===== src/rtl/sram_access_arbiter.sv =====
// Round-robin arbiter sharing one single-port SRAM between NUM_REQ requesters.
// One registered access per clock; read data is returned to the requester that issued it.
module sram_access_arbiter #(
    parameter int NUM_REQ    = 4,
    parameter int ADDR_WIDTH = 8,
    parameter int DATA_WIDTH = 32
) (
    input  logic                          clock,
    input  logic                          reset,
    input  logic [NUM_REQ-1:0]            req_valid,
    output logic [NUM_REQ-1:0]            req_ready,
    input  logic [NUM_REQ-1:0]            req_write,
    input  logic [NUM_REQ*ADDR_WIDTH-1:0] req_address,
    input  logic [NUM_REQ*DATA_WIDTH-1:0] req_write_data,
    output logic [NUM_REQ-1:0]            rsp_valid,
    output logic [DATA_WIDTH-1:0]         rsp_data,
    output logic [ADDR_WIDTH-1:0]         sram_address,
    output logic [DATA_WIDTH-1:0]         sram_write_data,
    input  logic [DATA_WIDTH-1:0]         sram_read_data,
    output logic                          sram_enable,
    output logic                          sram_write,
    output logic                          busy
);

    localparam int PTR_W = $clog2(NUM_REQ);

    typedef enum logic {IDLE, ACCESS} state_t;

    state_t           state, state_next;
    logic [PTR_W-1:0] rr_ptr;
    logic [PTR_W-1:0] winner;
    logic [PTR_W-1:0] owner;
    logic             owner_rd;
    logic             found;
    logic             accept;
    int               idx;

    // Search starts at rr_ptr and wraps, so the last winner gets lowest priority.
    // NOTE: every always_comb output gets a default first so no latch is inferred.
    always_comb begin
        winner = rr_ptr;
        found  = 1'b0;
        idx    = 0;
        for (int k = 0; k < NUM_REQ; k++) begin
            idx = int'(rr_ptr) + k;
            if (idx >= NUM_REQ) idx = idx - NUM_REQ;
            if (!found && req_valid[idx]) begin
                found  = 1'b1;
                winner = PTR_W'(idx);
            end
        end
    end

    always_comb begin
        req_ready = '0;
        if (!reset && found) req_ready[winner] = 1'b1;
    end

    assign accept = |(req_valid & req_ready);

    always_comb begin
        state_next = IDLE;
        if (accept) state_next = ACCESS;
    end

    // NOTE: sequential state uses non-blocking assignments so every register samples pre-edge values.
    always_ff @(posedge clock) begin
        if (reset) state <= IDLE;
        else       state <= state_next;
    end

    assign sram_enable = (state == ACCESS);
    assign busy        = sram_enable;

    // Address and write data hold their last value when idle; only the write strobe drops.
    always_ff @(posedge clock) begin
        if (reset) begin
            sram_write      <= 1'b0;
            sram_address    <= '0;
            sram_write_data <= '0;
            rr_ptr          <= '0;
            owner           <= '0;
            owner_rd        <= 1'b0;
        end else if (accept) begin
            sram_write      <= req_write[winner];
            sram_address    <= req_address[int'(winner)*ADDR_WIDTH +: ADDR_WIDTH];
            sram_write_data <= req_write_data[int'(winner)*DATA_WIDTH +: DATA_WIDTH];
            owner           <= winner;
            owner_rd        <= !req_write[winner];
            rr_ptr          <= (winner == PTR_W'(NUM_REQ - 1)) ? '0 : winner + 1'b1;
        end else begin
            sram_write      <= 1'b0;
        end
    end

    // Read data is captured only at the end of a read access, never from an idle SRAM.
    always_ff @(posedge clock) begin
        if (reset) begin
            rsp_valid <= '0;
            rsp_data  <= '0;
        end else begin
            rsp_valid <= '0;
            if (state == ACCESS && owner_rd) begin
                rsp_valid[owner] <= 1'b1;
                rsp_data         <= sram_read_data;
            end
        end
    end

endmodule

===== config.mk =====
export PLATFORM = asap7
export DESIGN_NAME = sram_access_arbiter
export DESIGN_NICKNAME = d
export VERILOG_FILES = /design/src/rtl/sram_access_arbiter.sv
export SDC_FILE = /design/constraint.sdc
export NUM_CORES = 1
export LEC_CHECK = 0
export BUFFER_PORTS_ARGS = -buffer_cell BUFx2_ASAP7_75t_R
export CAP_MARGIN = 20
export CELL_PAD_IN_SITES_DETAIL_PLACEMENT = 1
export CELL_PAD_IN_SITES_GLOBAL_PLACEMENT = 1
export CORE_MARGIN = 1.5
export CORE_UTILIZATION = 31
export CORNER = BC
export DETAILED_ROUTE_END_ITERATION = 12
export PLACE_DENSITY = 0.85
export SYNTH_ARGS = -nofsm -noshare
export SYNTH_HDL_FRONTEND = slang
export SYNTH_SLANG_ARGS = --single-unit

===== constraint.sdc =====
# times in ps, capacitances in fF
create_clock -name clock -period 250 [get_ports clock]
set_clock_uncertainty 20 [all_clocks]
set_input_delay 50 -clock clock [delete_from_list [all_inputs] [get_ports clock]]
set_output_delay 50 -clock clock [all_outputs]
set_load 3 [all_outputs]

==> out/qor.yml, run 1 <==
outcome: "finished with violations"
violations: "setup timing"
cp-start-kind: "register"
start_util_pct: 31.3
finalMaxSlewViolations: 0
grt_max_degree: 43
power-per-cell-area_mw_per_mm2: 19300
fin_cells: 1096
period_minus_slack_ps: 286
min_period_over_period_pct: 114
drc_errors: 0
vias: 7250
rows: 56
synth_cells: 631
drv_cap: 0
final_util_pct: 46.3
drive_gt1_share_pct: 65.5
crit_fanout: 4
worst_pin_slew_ps: 111
wirelength_um: 2610
synth_area_um2: 72.1
grt_pass1_wl_um: 3770
cts_buffers: 9
diodes: 0
path_class: "register to primary output"
final_nets: 1181
max_clock_freq_ghz: 3.49
cts_root_buf: "BUFx4"
die_w_um: 18.3
relSlewSlack_pct: 65.4
avgViaCountPerCell: 6.61
clockBufferDepth: 2
arrival_ps: 216
synth_warnings: 1
fin_hold_ws_ps: 7.27
cts_num_sinks: 83
ant_nets: 0
ios: 285
path_clk_slew_ps: 23
fin_ws_ps: -36.1
dr.pass1.iters: 3
rsz0062_at_grt: "yes"
track_usage_pct: 8.79
clock_latency_ps: 50
ir_drop_v: 0.00473
dp.cells: 1025
dp_hpwl_um: 1930
hold_viol: 0
ys_ff_latch: 83
gp_congestion: 0.547
min_path_type: "input pin to register"
layout_common_cells: "BUFx2 (313), AND2x2 (106), INVx1 (86)"
area_delta_synth_final_pct: 47.8
finalSetupViolations: 37
synth_fp_nets: 833
r2r_cells: 10
worstHoldPathCells: 3
p_total_uw: 2060
overflow: 0
drt-wirelength-per-cell_um: 2.38
yosysSeqAreaShare_pct: 33.6
critPathCaptureType: "primary output"
portBuffers: 284
die_y_um: 18.3
cts_tree: "built"
worst_ep_required_time_ps: 180
final_common_cell: "BUFx2"
core-area_um2: 230
grt_pass1_vias: 7017
drtIter0Drc: 116
p_leak_uw: 0.0724
yosysUniqueCellTypes: 27
avgSynthCellArea_um2: 0.114
h-tree-depth: 3
die_area_um2: 333
## report_power, final
part           switching (uW)  total (uW)  internal (uW)
clock                     237         357            120
combinational             444        1050            605
sequential               34.0         653            619
total                     715        2060           1340
## sequential cells by signal, indices dropped and copies added, names as in the netlist
signal	count
busy	1
owner	2
owner_rd	1
sram_write	1
sram_write_data	32
sram_address	8
rr_ptr	2
rsp_data	32
rsp_valid	4
## critical path, stage by stage (launching register included)
cell and delay, ps:
DFFHQNx2 55, BUFx6f 18, OR3x1 18, OA31x2 21, AOI22x1 15, AND3x2 24
BUFx6f 13
## metrics by stage
stage	setup WS [ps]	TNS (ps)	cell area (um2)
detailed placement	-17.1	-567	97.2
floorplan	-0.0110	-0.0221	72.2
finish	-36.1	-391	107
global placement	-14.6	-517	97.2
CTS	-38.3	-151	103
global route	-44.5	-689	107
## logic make-up after synthesis
logic type,share of synthesized area (%)
simple gates,29.1
xor+xnor,0.222
compound gates,26.6
buf+inv,10.5
flops,33.6
## per-layer routing
layer | vias to the layer above | GRT usage [%] | routed length, um
M2 | 3716 | 17.0 | 896
M3 | 504 | 16.0 | 1120
M5 | 4 | 5.69 | 266
M4 | 205 | 4.91 | 322
M6 | 0 | 0 | 0
M7 | - | 0 | 0
M1 | 2821 | - | -
## final cells by class
type	instances	area [um2]
inverters	88	3.89
repair buffers	383	32.1
clock inverters	7	1.11
flip-flops and latches	83	24.2
clock buffers	9	0.919
multi-input cells	414	41.1
fillers	1672	124
well taps	112	3.27
## final timing paths
check	start	to	slack (ps)
worst max-delay path	rr_ptr[1]	req_ready[2]	-36
worst min-delay path	req_write_data[48]	sram_write_data[16]	7
worst max register to register	rr_ptr[1]	sram_write_data[31]	-11
worst min register to register	owner[1]	rsp_valid[0]	22
## cell usage after synthesis
cell      number  area share (%)
AO22x1         4            0.73
AO222x2        8             1.9
AO21x1        84              10
NAND2x1       33             4.0
INVx2          1           0.081
AND4x1         1            0.14
OR4x1         35             5.0
INVx3          1            0.10
OR3x1          1            0.12
DFFHQNx1      83              34
OA222x2        1            0.24
NOR2x1         3            0.36
INVx1         86             5.2
BUFx3          5            0.61
BUFx4f         3            0.49
BUFx6f         2            0.40
AND3x1         7            0.85
OR2x2         35             4.2
OA31x2         1            0.30
AOI21x1        2            0.32
OA21x2         8             1.1
AND2x2       119              14
AOI22x1        4            0.81
XNOR2x2        1            0.22
OA211x2       66              11
BUFx2         36             3.6
AO221x1        1            0.20
## what timing repair did
item / in CTS / in global routing
setup buffers: 8 / 6
endpoints found under the setup margin: 4 / 45
hold buffers: 33 / 0
pin swaps: 7 / 13
gates cloned: 0 / 9
hold endpoints to repair: 34 / 0
gates resized for setup: 14 / 51
Note: power is estimated with default switching activity, not from simulation.
==> run 2: changes to the inputs <==
==> constraint.sdc (replaced) <==
# times in ps, capacitances in fF
create_clock -name clock -period 250 [get_ports clock]
set_clock_uncertainty 20 [all_clocks]
set_input_delay 37.5 -clock clock [delete_from_list [all_inputs] [get_ports clock]]
set_output_delay 37.5 -clock clock [all_outputs]
set_load 3 [all_outputs]
==> out/qor.yml, run 2 (synthesis results as in run 1) <==
outcome: "finished with violations"
violations: "setup timing"
grt_max_degree: 37  # -14%
grt_pass1_wl_um: 3910  # +3.7%
seqPwrFrac_pct: 30.3  # -1.4 points
wl_m2_um: 942  # +5.1%
p_int_uw: 1430  # +6.5%
drtIter0Drc: 116  # unchanged
portBuffers: 284  # unchanged
h-tree-depth: 3  # unchanged
p_switching_uw: 724  # +1.4%
rsz0062_at_grt: "yes"
setup_tns_ps: -688  # -297 ps
die_area_um2: 333  # unchanged
pwr-share-comb_pct: 51.4  # +0.4 points
fin_ws_ps: -33.6  # +2.54 ps
ir_drop_v: 0.00480  # +1.5%
hold_viol: 0  # unchanged
top_regs: "rsp_data x32, sram_write_data x32, sram_address x8"
p_leak_uw: 0.0763  # +5.3%
critPathCaptureType: "primary output"
p_clk_share_pct: 18.3  # +1.0 points
period_minus_slack_ps: 284  # -2.54 ps
worst_pin_slew_ps: 73.0  # -37.8 ps
gp_congestion: 0.550  # +0.64%
slowest_delay_ps: 52  # -3 ps
crit_family: "flip-flops"
p_sw_share_pct: 33.6  # -1.1 points
crit_top_cell: "BUFx3"
finalMaxSlewViolations: 0  # unchanged
fill_cells: 1684  # +0.72%
final_nets: 1226  # +3.8%
rows: 56  # unchanged
wirelength_um: 2770  # +6.3%
cts_tree: "built"
clock_latency_ps: 50  # about the same
ant_nets: 0  # unchanged
dr.pass1.iters: 3  # unchanged
layout_common_cells: "BUFx2 (362), AND2x2 (92), INVx1 (86)"
crit_fanout: 4  # unchanged
fin_area_um2: 112  # +4.8%
path_cells: "BUFx3 > OR3x1 > OA31x2 > AOI22x1 > BUFx6f > AND3x1 > BUFx3"
m3_length_um: 1240  # +11%
vias: 7518  # +3.7%
power-per-cell-area_mw_per_mm2: 19300  # -0.11%
cts_root_buf: "BUFx4"
finalSetupViolations: 34  # -8.1%
path_clk_slew_ps: 23  # about the same
avgViaCountPerCell: 6.59  # -0.39%
min_period_over_period_pct: 113  # -1.0 points
ios: 285  # unchanged
path_class: "register to primary output"
die_y_um: 18.3  # unchanged
arrival_ps: 226  # +10 ps
relSlewSlack_pct: 77.2  # +12 points
cpMaxStageDelayCell: "DFFHQNx2"
track_usage_pct: 9.22  # +0.43 points
multi_input_area_um2: 41.9  # +1.9%
grt_pass1_vias: 7281  # +3.8%
drc_errors: 0  # unchanged
start_util_pct: 31.3  # unchanged
core-area_um2: 230  # unchanged
cp-start-kind: "register"
place_area_um2: 96.3  # -0.95%
diodes: 0  # unchanged
overflow: 0  # unchanged
cts_num_sinks: 83  # unchanged
path_buf_inv: 3  # +1
min_path_type: "input pin to register"
die_w_um: 18.3  # unchanged
drt-wirelength-per-cell_um: 2.43  # +2.1%
seqCellArea_um2: 24.2  # unchanged
dr_wl_m4_um: 287  # -11%
drive_gt1_share_pct: 66.9  # +1.3 points
drv_cap: 0  # unchanged
worst_ep_required_time_ps: 193  # +13 ps
dp_hpwl_um: 1920  # -0.67%
max_clock_freq_ghz: 3.53  # +0.90%
clockBufferDepth: 2  # unchanged
final_common_cell: "BUFx2"
cts_buffers: 9  # unchanged
area_delta_synth_final_pct: 54.9
==> run 2: cell types whose count changed in the layout (fill, tap and decap cells not counted), sizes merged <==
cell     delta
BUF        +46
INV         -4
CKINVDC     +3
==> run 2: path summary, 6_finish.rpt <==
| kind | slack, ps | depth (start not counted) | startpoint | end |
|---|---|---|---|---|
| worst min register to register | 23 | 1 | owner[1] | rsp_valid[1] |
| worst max-delay path | -34 | 7 | rr_ptr[1] | req_ready[3] |
| worst min-delay path | 7 | 4 | reset | rsp_valid[2] |
| worst max register to register | -23 | 10 | rr_ptr[1] | sram_write_data[27] |
==> run 2: timing repair <==
action	in CTS	in global routing
setup buffers	11	7
setup endpoints to repair	4	40
hold buffers	81	1
hold endpoints to repair	45	1
pin swaps	4	40
gates cloned	2	9
resized for setup	24	57
==> run 2: final cells by class <==
| type | instances | area share (%) |
|---|---|---|
| Clock buffer | 10 | 1.21 |
| Clock inverter | 6 | 1.37 |
| Inverter | 88 | 3.49 |
| Multi-Input combinational cell | 414 | 37.5 |
| Sequential cell | 83 | 21.7 |
| Tap cell | 112 | 2.92 |
| Timing Repair Buffer | 428 | 31.8 |
==> run 2: per-layer routing <==
metal	GRT usage (%)	share of wire [%]	up-vias
M1	-	-	2911
M2	17.4	34	3917
M3	17.4	45	468
M4	4.34	10	222
M5	6.46	11	0
M6	0	0	0
M7	0	0	-
==> run 2: tightest hold or removal path: cells and delay by family <==
family                 cells  cell delay, ps
and+or+nand+nor            2              26
buffers and inverters      2              26
==> run 2: metrics by stage <==
step	instances	hold WS, ps	power (uW)	utilization (%)	setup slack [ps]
floorplan	631	21.6	1330	-	4.11
global placement	1017	23.0	1550	41.8	0.143
detailed placement	1017	23.3	1560	41.8	-2.80
CTS	1127	0.452	2040	46.6	-35.4
global route	1141	5.36	2220	48.5	-43.4
finish	1141	6.89	2160	48.5	-33.6
==> run 2: power by group through the flow <==
stage | Clock, uW | Combinational, uW | Sequential (uW)
after floorplan | 0 | 659 | 670
after global placement | 0 | 884 | 670
after detailed placement | 0 | 891 | 671
after CTS | 398 | 992 | 651
after global routing | 413 | 1150 | 656
final | 394 | 1110 | 652
